`config.mk`:
```
export PLATFORM = asap7
export DESIGN_NAME = imm_encoder
export DESIGN_NICKNAME = d
export VERILOG_FILES = /design/src/rtl/imm_encoder.sv
export SDC_FILE = /design/constraint.sdc
export NUM_CORES = 1
export LEC_CHECK = 0
export ABC_AREA = 1
export BUFFER_PORTS_ARGS = -buffer_cell BUFx2_ASAP7_75t_R
export CAP_MARGIN = 20
export CELL_PAD_IN_SITES_DETAIL_PLACEMENT = 1
export CELL_PAD_IN_SITES_GLOBAL_PLACEMENT = 2
export CORE_ASPECT_RATIO = 0.8
export CORE_UTILIZATION = 31
export CORNER = TC
export CTS_CLUSTER_DIAMETER = 30
export DETAILED_ROUTE_END_ITERATION = 10
export PLACE_DENSITY_LB_ADDON = 0.1
export SYNTH_ARGS = -nofsm -noshare
export SYNTH_HDL_FRONTEND = slang
export SYNTH_SLANG_ARGS = --single-unit
```
`constraint.sdc`:
```
# times in ps, capacitances in fF
create_clock -name clk_i -period 300 [get_ports clk_i]
set_input_delay 15 -clock clk_i [delete_from_list [all_inputs] [get_ports clk_i]]
set_output_delay 15 -clock clk_i [all_outputs]
set_load 1 [all_outputs]
```
`src/rtl/imm_encoder.sv`:
```
// imm_encoder: packs RV64 instruction fields and a 64-bit immediate into 32-bit instruction words.
//   clk_i, rst_i (async, active-high)
//   req_valid_i/req_ready_o, req_fmt_i, req_opcode_i, req_funct3_i, req_funct7_i,
//   req_rd_i, req_rs1_i, req_rs2_i, req_imm_i : encode request
//   instr_valid_o/instr_ready_i, instr_o, instr_err_o, instr_last_o : encoded word stream
module imm_encoder #(
  parameter int          XLEN      = 64,
  parameter logic [31:0] NOP_INSTR = 32'h00000013
) (
  input  logic            clk_i,
  input  logic            rst_i,
  input  logic            req_valid_i,
  output logic            req_ready_o,
  input  logic [2:0]      req_fmt_i,
  input  logic [6:0]      req_opcode_i,
  input  logic [2:0]      req_funct3_i,
  input  logic [6:0]      req_funct7_i,
  input  logic [4:0]      req_rd_i,
  input  logic [4:0]      req_rs1_i,
  input  logic [4:0]      req_rs2_i,
  input  logic [XLEN-1:0] req_imm_i,
  output logic            instr_valid_o,
  input  logic            instr_ready_i,
  output logic [31:0]     instr_o,
  output logic            instr_err_o,
  output logic            instr_last_o
);
  typedef enum logic [1:0] {IDLE, OUT, LI_HI} state_t;
  state_t      r_state;
  logic        r_valid;
  logic [31:0] r_instr;
  logic        r_err;
  logic        r_last;
  logic [31:0] r_lo_word;
  logic [31:0] w_word;
  logic        w_err;
  logic        w_two;
  logic [31:0] w_lo_word;
  logic [19:0] w_hi;
  logic        w_fit12;
  logic        w_fit13;
  logic        w_fit21;
  logic        w_fit32;
  logic        w_accept;
  logic        w_hs;
  logic        w_unused;
  assign w_unused  = req_funct7_i[0];
  assign w_fit12   = &req_imm_i[XLEN-1:11] | ~|req_imm_i[XLEN-1:11];
  assign w_fit13   = &req_imm_i[XLEN-1:12] | ~|req_imm_i[XLEN-1:12];
  assign w_fit21   = &req_imm_i[XLEN-1:20] | ~|req_imm_i[XLEN-1:20];
  assign w_fit32   = &req_imm_i[XLEN-1:31] | ~|req_imm_i[XLEN-1:31];
  // LUI upper part rounds up when the ADDIW low part is negative (bit 11 set)
  assign w_hi      = req_imm_i[31:12] + {19'd0, req_imm_i[11]};
  assign w_lo_word = {req_imm_i[11:0], req_rd_i, 3'b000, req_rd_i, 7'b0011011};
  assign w_hs      = r_valid & instr_ready_i;
  assign req_ready_o = (r_state == IDLE) | (w_hs & r_last);
  assign w_accept  = req_valid_i & req_ready_o;
  always_comb begin
    w_word = {req_imm_i[11:0], req_rs1_i, req_funct3_i, req_rd_i, req_opcode_i};
    w_err  = ~w_fit12 | (req_fmt_i == 3'd7);
    w_two  = 1'b0;
    case (req_fmt_i)
      3'd1: begin
        w_word = {req_imm_i[11:5], req_rs2_i, req_rs1_i, req_funct3_i, req_imm_i[4:0], req_opcode_i};
        w_err  = ~w_fit12;
      end
      3'd2: begin
        w_word = {req_imm_i[12], req_imm_i[10:5], req_rs2_i, req_rs1_i, req_funct3_i,
                  req_imm_i[4:1], req_imm_i[11], req_opcode_i};
        w_err  = ~w_fit13 | req_imm_i[0];
      end
      3'd3: begin
        w_word = {req_imm_i[31:12], req_rd_i, req_opcode_i};
        w_err  = ~w_fit32 | |req_imm_i[11:0];
      end
      3'd4: begin
        w_word = {req_imm_i[20], req_imm_i[10:1], req_imm_i[11], req_imm_i[19:12], req_rd_i, req_opcode_i};
        w_err  = ~w_fit21 | req_imm_i[0];
      end
      3'd5: begin
        w_word = {req_funct7_i[6:1], req_imm_i[5:0], req_rs1_i, req_funct3_i, req_rd_i, req_opcode_i};
        w_err  = |req_imm_i[XLEN-1:6];
      end
      3'd6: begin
        w_word = w_fit12 ? {req_imm_i[11:0], 5'd0, 3'b000, req_rd_i, 7'b0010011}
               : w_fit32 ? {w_hi, req_rd_i, 7'b0110111} : NOP_INSTR;
        w_err  = ~w_fit12 & ~w_fit32;
        w_two  = ~w_fit12 & w_fit32;
      end
      default: ;
    endcase
  end
  always_ff @(posedge clk_i or posedge rst_i) begin
    if (rst_i) begin
      r_state   <= IDLE;
      r_valid   <= 1'b0;
      r_instr   <= '0;
      r_err     <= 1'b0;
      r_last    <= 1'b0;
      r_lo_word <= '0;
    end else if (w_accept) begin
      r_state   <= w_two ? LI_HI : OUT;
      r_valid   <= 1'b1;
      r_instr   <= w_word;
      r_err     <= w_err;
      r_last    <= ~w_two;
      r_lo_word <= w_lo_word;
    end else if (w_hs) begin
      r_state <= (r_state == LI_HI) ? OUT : IDLE;
      r_valid <= r_state == LI_HI;
      r_instr <= (r_state == LI_HI) ? r_lo_word : r_instr;
      r_err   <= 1'b0;
      r_last  <= 1'b1;
    end
  end
  assign instr_valid_o = r_valid;
  assign instr_o       = r_instr;
  assign instr_err_o   = r_err;
  assign instr_last_o  = r_last;
endmodule
```
-- Yosys cells after proc, flatten, opt, wreduce, memory -nomap -nowiden
Cells that the tools add are included.
- bits in read-only memories: 0
- latch bits: 0
- input bits: 103
- bits in writable memories: 0
- flip-flop bits (word level): 63
- memories kept: 0
- output and inout bits: 36
- $add $sub $neg: 1
- bitwise gates (word level): 19
- reduce and logical (&&, ||, !) cells: 18
- divide/modulo/power cells: 0
- magnitude comparators: 0
- equality and inequality tests: 8
- multiplexer cells: 18
- multiply operators: 0
- shift operators: 0
- operators by type and width (operator ; number):
    32-bit one-hot mux with 6 select lines ; 1
    32-bit 2-to-1 mux ; 5
    58-bit OR reduction ; 1
    53-bit AND reduction ; 1
    53-bit OR reduction ; 1
    52-bit AND reduction ; 1
    52-bit OR reduction ; 1
    44-bit AND reduction ; 1
    44-bit OR reduction ; 1
    33-bit AND reduction ; 1
    33-bit OR reduction ; 1
    20-bit by 1-bit adder with 20-bit output ; 1
    3-bit == test, second input constant ; 4
    12-bit OR reduction ; 1
    1-bit OR ; 9
    1-bit 2-to-1 mux ; 8
    3-bit by 2-bit == test with 1-bit output, second input constant ; 2
    2-bit 2-to-1 mux ; 3
    1-bit one-hot mux with 6 select lines ; 1
    1-bit AND ; 5
    1-bit inverter ; 5
    1-bit logical NOT ; 4
    2-bit nonzero test ; 2
    3-bit by 1-bit == test with 1-bit output, second input constant ; 1
    3 further kinds ; 3

-- Logic depth before layout (Yosys ltp)
Gate-level depths: netlist (run 1).
- word-level depth: 8
- depth in mapped cells: 13
- mapped depth without buffers: 12

-- Least setup slack after synthesis (run 1)
OpenSTA, ideal clock, no wires.
- kind: flip-flop to flip-flop
- start: register r_valid (netlist: instr_valid_o)
- end: register r_instr[28] (netlist: instr_o[28])
- cell stages (with the launch flop): 11
- required time: 276.7 ps
- setup time: 23.3 ps
- arrival time: 280.2 ps
- path slack: -3.4 ps
- period minus slack after synthesis: 303.4 ps
- cell sequence: DFFASRHQNx1 INVx1 AO32x1 BUFx3 NAND2x2 INVx2 BUFx2 BUFx2 NOR2x1 OAI21x1 NAND2x1
- word-level cells in the longest chain between the ends: 6
- elaborated cells on any way between the ends: 8
- those cells by class: mux: 1; bitwise: 4; reduce/logical: 3
- ends and longest elaborated chain (item ; RTL line ; text):
    from (decl) ; 30 ; logic r_valid;
    from (signal assigned) ; 96 ; r_valid <= 1'b0;
    from (signal assigned) ; 103 ; r_valid <= 1'b1;
    from (signal assigned) ; 110 ; r_valid <= r_state == LI_HI;
    1-bit AND * ; 55 ; assign w_hs = r_valid & instr_ready_i;
    1-bit AND * ; 56 ; assign req_ready_o = (r_state == IDLE) | (w_hs & r_last);
    1-bit OR * ; 56 ;
    via req_ready_o ; 13 ; output logic req_ready_o,
    1-bit AND * ; 57 ; assign w_accept = req_valid_i & req_ready_o;
    2-bit nonzero test (no source line) ; -- ;
    2-bit AND reduction (no source line) ; -- ;
    to (signal assigned) ; 104 ; r_instr <= w_word;
    to (signal assigned) ; 111 ; r_instr <= (r_state == LI_HI) ? r_lo_word : r_instr;
    to (decl) ; 31 ; logic [31:0] r_instr;
Mark *: on every way through the listed nets, which the timed path passes. The rest lies on a longest branch.
A chain may end at the register's enable or synchronous reset.

-- Worst setup path after layout (run 1)
- start: register r_state[0]
- end: register r_instr[6] (netlist: instr_o[6])
- word-level cells in the longest chain between the ends: 5
- elaborated cells on any way between the ends: 8
- those cells by class: eq/ne: 1; mux: 1; bitwise: 2; reduce/logical: 4
- ends and longest elaborated chain (item ; RTL line ; text):
    from (decl) ; 29 ; state_t r_state;
    from (signal assigned) ; 102 ; r_state <= w_two ? LI_HI : OUT;
    from (signal assigned) ; 109 ; r_state <= (r_state == LI_HI) ? OUT : IDLE;
    2-bit logical NOT ; 56 ;
    1-bit OR ; 56 ;
    1-bit AND ; 57 ;
    2-bit nonzero test (no source line) ; -- ;
    2-bit AND reduction (no source line) ; -- ;
Parallel ways exist; a longest one is shown, timed or not.

==> results of run 1 <==
[cells by family (layout without fill, tap and decap cells)]
| family | after synthesis | count (layout) |
|---|---|---|
| compound gates | 146 | 146 |
| xor+xnor | 14 | 14 |
| flops | 55 | 55 |
| buf+inv | 114 | 370 |
| other cells | 1 | 55 |
| simple gates | 292 | 292 |
[through the flow]
stage	power (mW)	TNS [ps]	cells
finish	1.198	0	1032
global route	1.255	-0.9190	1032
CTS	1.200	0	1028
detailed placement	1.050	-0.7783	938
global placement	1.043	0	938
floorplan	0.8542	0	676
[worst max-delay path, stage by stage, from the launching register on]
cell and delay, ps:
DFFASRHQNx1 71, AO32x1 46, BUFx3 29, AO21x2 32
INVx1 19, BUFx4f 30, AO32x1 27, BUFx2 18
[cell type report]
cell class | instances | area, um^2 | area share
Tap cell | 100 | 2.916 | 0.02920
Sequential cell | 55 | 20.85 | 0.2088
Tie cell | 55 | 2.406 | 0.02409
Clock inverter | 3 | 0.5540 | 0.005547
Multi-Input combinational cell | 452 | 47.37 | 0.4743
Inverter | 89 | 3.980 | 0.03985
Clock buffer | 5 | 0.5103 | 0.005109
Timing Repair Buffer | 273 | 21.29 | 0.2131
[worst max path at each step]
stage	from	endpoint	slack, ps
after CTS	r_state[0]	instr_o[6]	7
after global placement	r_state[0]	instr_last_o	2
after detailed placement	r_state[0]	instr_last_o	-0.8
final	r_state[0]	instr_o[6]	9
after floorplan	instr_valid_o	instr_o[28]	4
after global routing	instr_last_o	instr_o[23]	-0.8
[synth_stat cells]
cell type    number
XOR2x2           10
AO22x1            4
NOR2x1           95
AO21x1           23
DFFASRHQNx1      55
NAND2x2           7
NAND2x1         109
NOR3x1           11
AND4x1            5
OAI21x1          37
OAI22x1           4
BUFx2            16
AO32x1            5
TIEHIx1           1
NOR2x2            7
NAND3x1           6
INVx2             3
OR4x1             2
AND3x1           21
INVx1            85
INVx3             1
OR2x2             3
AOI221x1          8
AND2x2           12
AOI21x1          27
AOI22x1          14
OR3x1            14
OA211x2           8
BUFx3             8
AO21x2            1
OA21x2           15
BUFx6f            1
XNOR2x2           4
[what timing repair did]
action,CTS,global route
setup endpoints to repair,1,17
setup buffers,2,1
hold endpoints to repair,74,2
hold buffers,80,3
pin swaps,1,1
gates resized for setup,0,5
[sequential cells by signal (all words and copies together), names as in the netlist]
| register | count |
|---|---|
| instr_valid_o | 1 |
| r_lo_word | 18 |
| r_state | 2 |
| instr_err_o | 1 |
| instr_last_o | 1 |
| instr_o | 32 |
[cells in the final DEF, fill, tap and decap left out, types with 21 or more instances in the layout]
cell type and n:
AO21x1 22, INVx1 84, BUFx3 45, BUFx2 220, AND3x1 21, NOR2x1 95
DFFASRHQNx1 55, NAND2x1 109, OAI21x1 37, AOI21x1 27, TIEHIx1 55
[per-layer routing]
| layer | GRT usage | vias to the layer above |
|---|---|---|
| M2 | 0.2182 | 3551 |
| M6 | 0 | 0 |
| M3 | 0.1747 | 281 |
| M5 | 0.01984 | 0 |
| M4 | 0.02360 | 76 |
| M1 | - | 2581 |
| M7 | 0 | - |
[power breakdown]
group | leakage, nW | internal [mW] | total, mW | switching, mW
sequential | 9.76 | 0.366 | 0.415 | 0.0487
clock | 1.03 | 0.0382 | 0.123 | 0.0844
combinational | 59.2 | 0.309 | 0.661 | 0.351
total | 70.0 | 0.713 | 1.20 | 0.484
==> flow_summary.ini, run 1 <==
[setup_path]
end_kind = register
arrival_ps = 340
reg2reg_depth = 7
worstSetupPathType = reg2reg
worst_r2r_startpoint = r_state[0]
cp-start-kind = register
r2r_setup_slack_ps = 9
crit-reg2reg-capture = instr_o[6]
crit_required_ps = 349
crit_fanout = 7

[worst_hold_path]
hold_class = in2reg
worstHoldStart = req_imm_i[30]
holdPathStages = 5
min_to = instr_o[30]

[detailed_routing]
route.m3.wl_um = 1011
vias = 6489
ant_nets = 0
drc = 0
viasPerCell = 6.288
wl_per_cell_um = 2.137
wl_m4_um = 152
wl_m2_um = 967
wirelength_um = 2205
first_pass_iters = 4
highest_layer = M5
drt_iter0_drc = 86

[grt]
grt_first_pass_wirelength_um = 3417
grt_pass1_vias = 6733
grt_overflow = 0
grt_max_degree = 42
grt_use_total = 0.08959

[floorplanning]
rows = 50
ios = 139
die_w_um = 19.30
die_area_um2 = 305.7
core_um2 = 232.6
start_util = 0.3192
chipHeight_um = 15.84

[final_layout]
fill_cells = 1653
final_area_um2 = 99.87
area_delta_synth_final_pct = 34.55
final_nets = 1034
utilization = 0.4295
num_antenna_cells = 0
drive_above_1_share = 0.3798

[timing]
maxSlewHeadroom = 0.6042
setup_ws_ps = 9.139
finalHoldViolCount = 1
worst-slew-pin-transition_ps = 126.7
finalSetupViolCount = 0
post-route-min-period_ps = 290.9
min_period_over_period = 0.9695
whs_ps = -0.2291
finalMaxSlewViolations = 0
rsz0062_at_grt = true
clock_skew_ps = 6.232
max_freq_ghz = 3.438

[clocking]
htree_levels = 2
max-clock-path-buffers = 2
tritoncts = done
cts-root-buf = BUFx4
cts_buffers = 5
numClockSinks = 55
clk_latency_ps = 64
clk_pin_slew_ps = 37

[yosys]
ys_ff_latch = 55
synth.top_cell.area_share = 0.2809
synth_comb_area_leader = simple AND/OR/NAND/NOR gates
yosys.area_share.simple = 0.3732
syn_avg_cell_area_um2 = 0.1193
synth_cell_type_count = 33
synth-xor-area-share = 0.03025
synth-adder-area-share = 0
synth.yosys.seq_area_share = 0.2809
ys_warn_count = 1
synthTopCellsByArea = DFFASRHQNx1 28%, NAND2x1 13%, NOR2x1 11%
synth-compound-area-share = 0.2345
yosys.area.top_type = DFFASRHQNx1
synthCells = 622
synthesis.area_um2 = 74.23

[power]
power.density_nw_per_um2 = 11990
ir_drop_v = 0.003820
power_leakage_nw = 69.98

[placement]
port_buffers = 137
hpwl_um = 1795
globalplace.congestion = 0.5424
post-place-ws_ps = -0.7783
dpl_cell_area_um2 = 92.23

[job]
drv_cap = 0

[outcome]
status = complete, but fails checks
violations = negative hold slack
Power figures use the tool's default switching activity.
==> inputs of run 2 (changes only) <==
Settings changed: ABC_CLOCK_PERIOD_IN_PS from default to 300, CELL_PAD_IN_SITES_DETAIL_PLACEMENT 1 to default, CELL_PAD_IN_SITES_GLOBAL_PLACEMENT 2 to default, CORE_UTILIZATION 31 to 50, PLACE_DENSITY from default to 0.79, PLACE_DENSITY_LB_ADDON 0.1 to default.
==> run 2 against run 1 <==
Compared with the run above: the run now ends clean; worst setup slack improved by 0.90 ps; non-clock buffer count fell by 28; cell count fell by 4.7%; wire length fell by 14%; global-route usage rose by 2.7 points; sequential cell count did not move; critical path depth rose by 1; sequential power barely moved; register-to-register slack barely moved.
==> flow_summary.ini, run 2 (synthesized netlist as in run 1, its figures left out) <==
[outcome]
status = finished, final reports clean

[timing]
min_period_over_period = 0.9665
whs_ps = 3.370
max_freq_ghz = 3.449
tns_ps = 0
finalMaxSlewViolations = 0
finalSetupViolCount = 0
post-route-min-period_ps = 290.0
worst-slew-pin-transition_ps = 146.4
finalHoldViolCount = 0
clock_skew_ps = 4.528
rsz0062_at_grt = false
maxSlewHeadroom = 0.5425

[detailed_routing]
highest_layer = M5
wl_m2_um = 623
viasPerCell = 6.634
wl_per_cell_um = 1.917
vias = 6528
drt_iter0_drc = 129
ant_nets = 0
wl_m4_um = 244
wirelength_um = 1886
route.m3.wl_um = 935
first_pass_iters = 4
drc = 0

[placement]
globalplace.congestion = 0.6253
hpwl_um = 1542
dpl_cell_area_um2 = 90.24
dp_cells = 904
port_buffers = 137

[power]
power_mw = 1.163
p_switching_mw = 0.4686
p_sw_frac = 0.4030
combPwrFrac = 0.549
power.density_nw_per_um2 = 12060
intPower_mw = 0.6941
ir_drop_v = 0.005240
power_leakage_nw = 66.30
clock_power_share = 0.092
seq_power_share = 0.359

[floorplanning]
die_w_um = 15.62
rows = 40
chipHeight_um = 12.90
core_um2 = 146.4
die_area_um2 = 201.5
ios = 139
start_util = 0.5071

[setup_path]
r2r_setup_slack_ps = 10
slowest_stage = DFFASRHQNx1
path_cells = INVx2 > AO32x2 > NAND2x2 > BUFx4f > AOI221x1 > OAI21x1 > OAI21x1 > NAND2x1
end_kind = register
cp_num_cells = 8
reg2reg_depth = 8
crit_required_ps = 344
worstSetupPathType = reg2reg
worst_r2r_startpoint = instr_valid_o
arrival_ps = 334
cp-start-kind = register
crit_buf_inv = 2
cp_top_family = compound AO/OA/AOI/OAI gates
crit-reg2reg-capture = instr_o[21]
cp_common_cell = OAI21x1
max_stage_delay_ps = 64
crit_fanout = 26

[clocking]
max-clock-path-buffers = 2
tritoncts = done
clk_pin_slew_ps = 31
numClockSinks = 55
htree_levels = 2
cts_buffers = 5
clk_latency_ps = 61
cts-root-buf = BUFx4

[worst_hold_path]
worstHoldStart = req_imm_i[27]
holdPathStages = 5
min_to = instr_o[27]
hold_class = in2reg

[grt]
grt_use_total = 0.1161
grt_overflow = 0
grt_max_degree = 33
grt_pass1_vias = 6412
grt_first_pass_wirelength_um = 3026

[final_layout]
most-common-layout-cells = 208 x BUFx2, 109 x NAND2x1, 95 x NOR2x1, 83 x INVx1
final_area_um2 = 96.39
drive_above_1_share = 0.3617
fin_cells = 984
final_common_cell = BUFx2
num_antenna_cells = 0
area_delta_synth_final_pct = 29.86
largest_register_ffs = 32
final_nets = 1006

[job]
drv_cap = 0
## run 2: cell types whose count changed in the layout (fill, tap and decap cells not counted), sizes merged
cell and change:
BUF -27, CKINVDC -1
## run 2: how the worst max path moves through the flow
stage,start,to,slack [ps]
floorplan,instr_valid_o,instr_o[28],4
global placement,req_imm_i[38],instr_o[5],-1
detailed placement,req_imm_i[38],instr_o[14],-5
CTS,instr_valid_o,instr_o[28],4
global route,instr_valid_o,instr_o[23],1
finish,instr_valid_o,instr_o[21],10
## run 2: area by class of cell
| class | count | area [um^2] |
|---|---|---|
| fill | 812 | 49.99 |
| multi-input combinational | 452 | 47.37 |
| sequential | 55 | 20.85 |
| timing repair buffer | 245 | 18.71 |
| inverter | 89 | 3.995 |
| tie | 55 | 2.406 |
| tap | 80 | 2.333 |
| clock buffer | 6 | 0.5832 |
| clock inverter | 2 | 0.1458 |
## run 2: through the flow
step	util	setup slack (ps)
after detailed placement	0.6164	-5.149
after CTS	0.6579	4.155
after floorplan	-	3.511
final	0.6585	10.04
after global routing	0.6585	1.221
after global placement	0.6164	-1.211
## run 2: repair_timing
action                                 CTS  global route
setup buffers                            2             0
hold buffers                            70             0
endpoints found under the hold margin   77             0
setup endpoints to repair                1            16
pin swaps                                1             1
gates resized for setup                  0             4
## run 2: routing by layer
metal	global-route usage	up-vias
M4	0.03561	84
M6	0	0
M3	0.2420	468
M1	-	2525
M7	0	-
M2	0.2559	3451
M5	0.03293	0
## run 2: power by group through the flow
| stage | Sequential [mW] | Combinational (mW) | Clock, mW |
|---|---|---|---|
| floorplan | 0.416 | 0.438 | 0 |
| global placement | 0.421 | 0.599 | 0 |
| global route | 0.423 | 0.671 | 0.113 |
| finish | 0.417 | 0.639 | 0.107 |
| detailed placement | 0.424 | 0.606 | 0 |
| CTS | 0.416 | 0.635 | 0.108 |
## run 2: worst reg2reg max path: stages, from the launching register on
cell and delay, ps:
DFFASRHQNx1 64, INVx2 15, AO32x2 48, NAND2x2 20
BUFx4f 38, AOI221x1 47, OAI21x1 16, OAI21x1 12
NAND2x1 12
==> inputs of run 3 (changes only) <==
Settings changed: ABC_CLOCK_PERIOD_IN_PS 300 to 320, CORE_ASPECT_RATIO 0.8 to default, CORE_UTILIZATION 50 to 56, PLACE_DENSITY 0.79 to 0.83.
Clock period 300 ps to 320 ps, I/O delays scaled along.
==> run 3 against run 2 <==
Compared with the run above: sequential share of layout area is 0.45 points higher; die area is 9.4% lower; clock skew hardly changed; worst hold slack worse by 2.1 ps; clock-buffer cell count is 1 higher; sequential power is 6.5% lower; fmax is 6.6% lower; combinational power is 8.8% lower; sequential cell count stayed put; clock power is 9% higher; critical path depth is 1 lower; worst setup slack worse by 0.53 ps; critical endpoint is now instr_last_o; largest power group unchanged.
==> flow_summary.ini, run 3 (synthesized netlist as in run 1, its figures left out) <==
[outcome]
status = finished, final reports clean

[grt]
grt_overflow = 0
grt_max_degree = 56
grt_use_total = 0.1211
grt_first_pass_wirelength_um = 2853
grt_pass1_vias = 6086

[timing]
clock_skew_ps = 4.543
setup_ws_ps = 9.517
rsz0062_at_grt = false
finalHoldViolCount = 0
post-route-min-period_ps = 310.5
max_freq_ghz = 3.221
maxSlewHeadroom = 0.2264
min_period_over_period = 0.9703
finalSetupViolCount = 0
worst-slew-pin-transition_ps = 247.5
finalMaxSlewViolations = 0
whs_ps = 1.302

[power]
p_sw_frac = 0.3953
power.density_nw_per_um2 = 11550
p_switching_mw = 0.4310
seq_power_share = 0.358
clock_power_share = 0.107
ir_drop_v = 0.005976
combPwrFrac = 0.535
power_leakage_nw = 63.64
intPower_mw = 0.6592

[setup_path]
crit_required_ps = 367
crit_fanout = 41
max_stage_delay_ps = 59
path_cells = INVx1 > AO32x2 > NAND2x2 > BUFx8 > NOR2x2 > INVx2 > OA21x2
cp-start-kind = register
arrival_ps = 358
end_kind = register
slowest_stage = DFFASRHQNx1
crit_buf_inv = 3
worstSetupPathType = reg2reg
cp_top_family = buffers and inverters

[detailed_routing]
vias = 6395
wirelength_um = 1779
drc = 0
viasPerCell = 6.661
drt_iter0_drc = 73
first_pass_iters = 4
wl_per_cell_um = 1.853
ant_nets = 0

[final_layout]
multi_input_area_um2 = 47.37
num_antenna_cells = 0
largest_register_ffs = 32
area_delta_synth_final_pct = 27.18
final_nets = 978
fill_cells = 638
drive_above_1_share = 0.3402
final_area_um2 = 94.41
fin_cells = 960
most-common-layout-cells = 200 x BUFx2, 109 x NAND2x1, 95 x NOR2x1, 84 x INVx1
regArea_um2 = 20.85
final_common_cell = BUFx2

[job]
drv_cap = 0

[clocking]
clk_latency_ps = 60
clk_pin_slew_ps = 31
numClockSinks = 55
max-clock-path-buffers = 2
tritoncts = done
htree_levels = 2
cts_buffers = 5
cts-root-buf = BUFx4

[floorplanning]
rows = 42
die_w_um = 13.51
chipHeight_um = 13.51
start_util = 0.5718
core_um2 = 129.8
ios = 139
die_area_um2 = 182.6

[placement]
globalplace.congestion = 0.5941
port_buffers = 137
dp_cells = 887
post-place-ws_ps = -3.620
dpl_cell_area_um2 = 88.52
hpwl_um = 1422

[worst_hold_path]
hold_class = in2reg
## run 3: per-stage QoR
step	utilization	power, mW	TNS, ps
finish	0.7272	1.090	0
global route	0.7272	1.127	0
CTS	0.7263	1.085	0
detailed placement	0.6818	0.9531	-3.620
global placement	0.6818	0.9417	-0.1184
floorplan	-	0.8003	0
## run 3: power by group through the flow
| stage | Combinational [mW] | Clock, mW | Sequential, mW |
|---|---|---|---|
| after global routing | 0.609 | 0.123 | 0.395 |
| after global placement | 0.547 | 0 | 0.394 |
| after CTS | 0.578 | 0.118 | 0.390 |
| after detailed placement | 0.557 | 0 | 0.397 |
| final | 0.583 | 0.117 | 0.390 |
| after floorplan | 0.410 | 0 | 0.390 |
## run 3: worst paths after layout
path | startpoint | to | slack [ps] | cells past startpoint
max in group asynchronous | rst_i | r_lo_word[25] | 262 | 2
setup / recovery | instr_valid_o | instr_last_o | 10 | 7
hold reg to reg | r_lo_word[4] | r_lo_word[4] | 54 | 1
setup reg to reg | instr_valid_o | instr_last_o | 10 | 7
min in group asynchronous | rst_i | instr_o[4] | 5 | 2
hold / removal | req_rs2_i[4] | instr_o[24] | 1 | 5
## run 3: what timing repair did
| item | in CTS | in global routing |
|---|---|---|
| resized for setup | 0 | 2 |
| setup endpoints to repair | 1 | 9 |
| pin swaps | 1 | 1 |
| endpoints found under the hold margin | 44 | 1 |
| setup buffers | 2 | 0 |
| hold buffers | 62 | 1 |
## run 3: cell type report
| cell class | count | area share |
|---|---|---|
| inverter | 89 | 0.04216 |
| sequential | 55 | 0.2208 |
| timing repair buffer | 217 | 0.1736 |
| tap | 84 | 0.02595 |
| clock buffer | 7 | 0.009421 |
| tie | 55 | 0.02548 |
| multi-input combinational | 452 | 0.5018 |
| clock inverter | 1 | 0.0007722 |
## run 3: worst register-to-register path: stages (launching register included)
cell and delay [ps]:
DFFASRHQNx1 59, INVx1 19, AO32x2 54, NAND2x2 20
BUFx8 43, NOR2x2 49, INVx2 29, OA21x2 26
## run 3: layer usage
layer | routed length (um) | up-vias | GRT usage
M3 | 907 | 515 | 0.2621
M5 | 68 | 0 | 0.03116
M1 | - | 2469 | -
M4 | 242 | 93 | 0.03577
M2 | 561 | 3318 | 0.2588
M7 | 0 | - | 0
M6 | 0 | 0 | 0
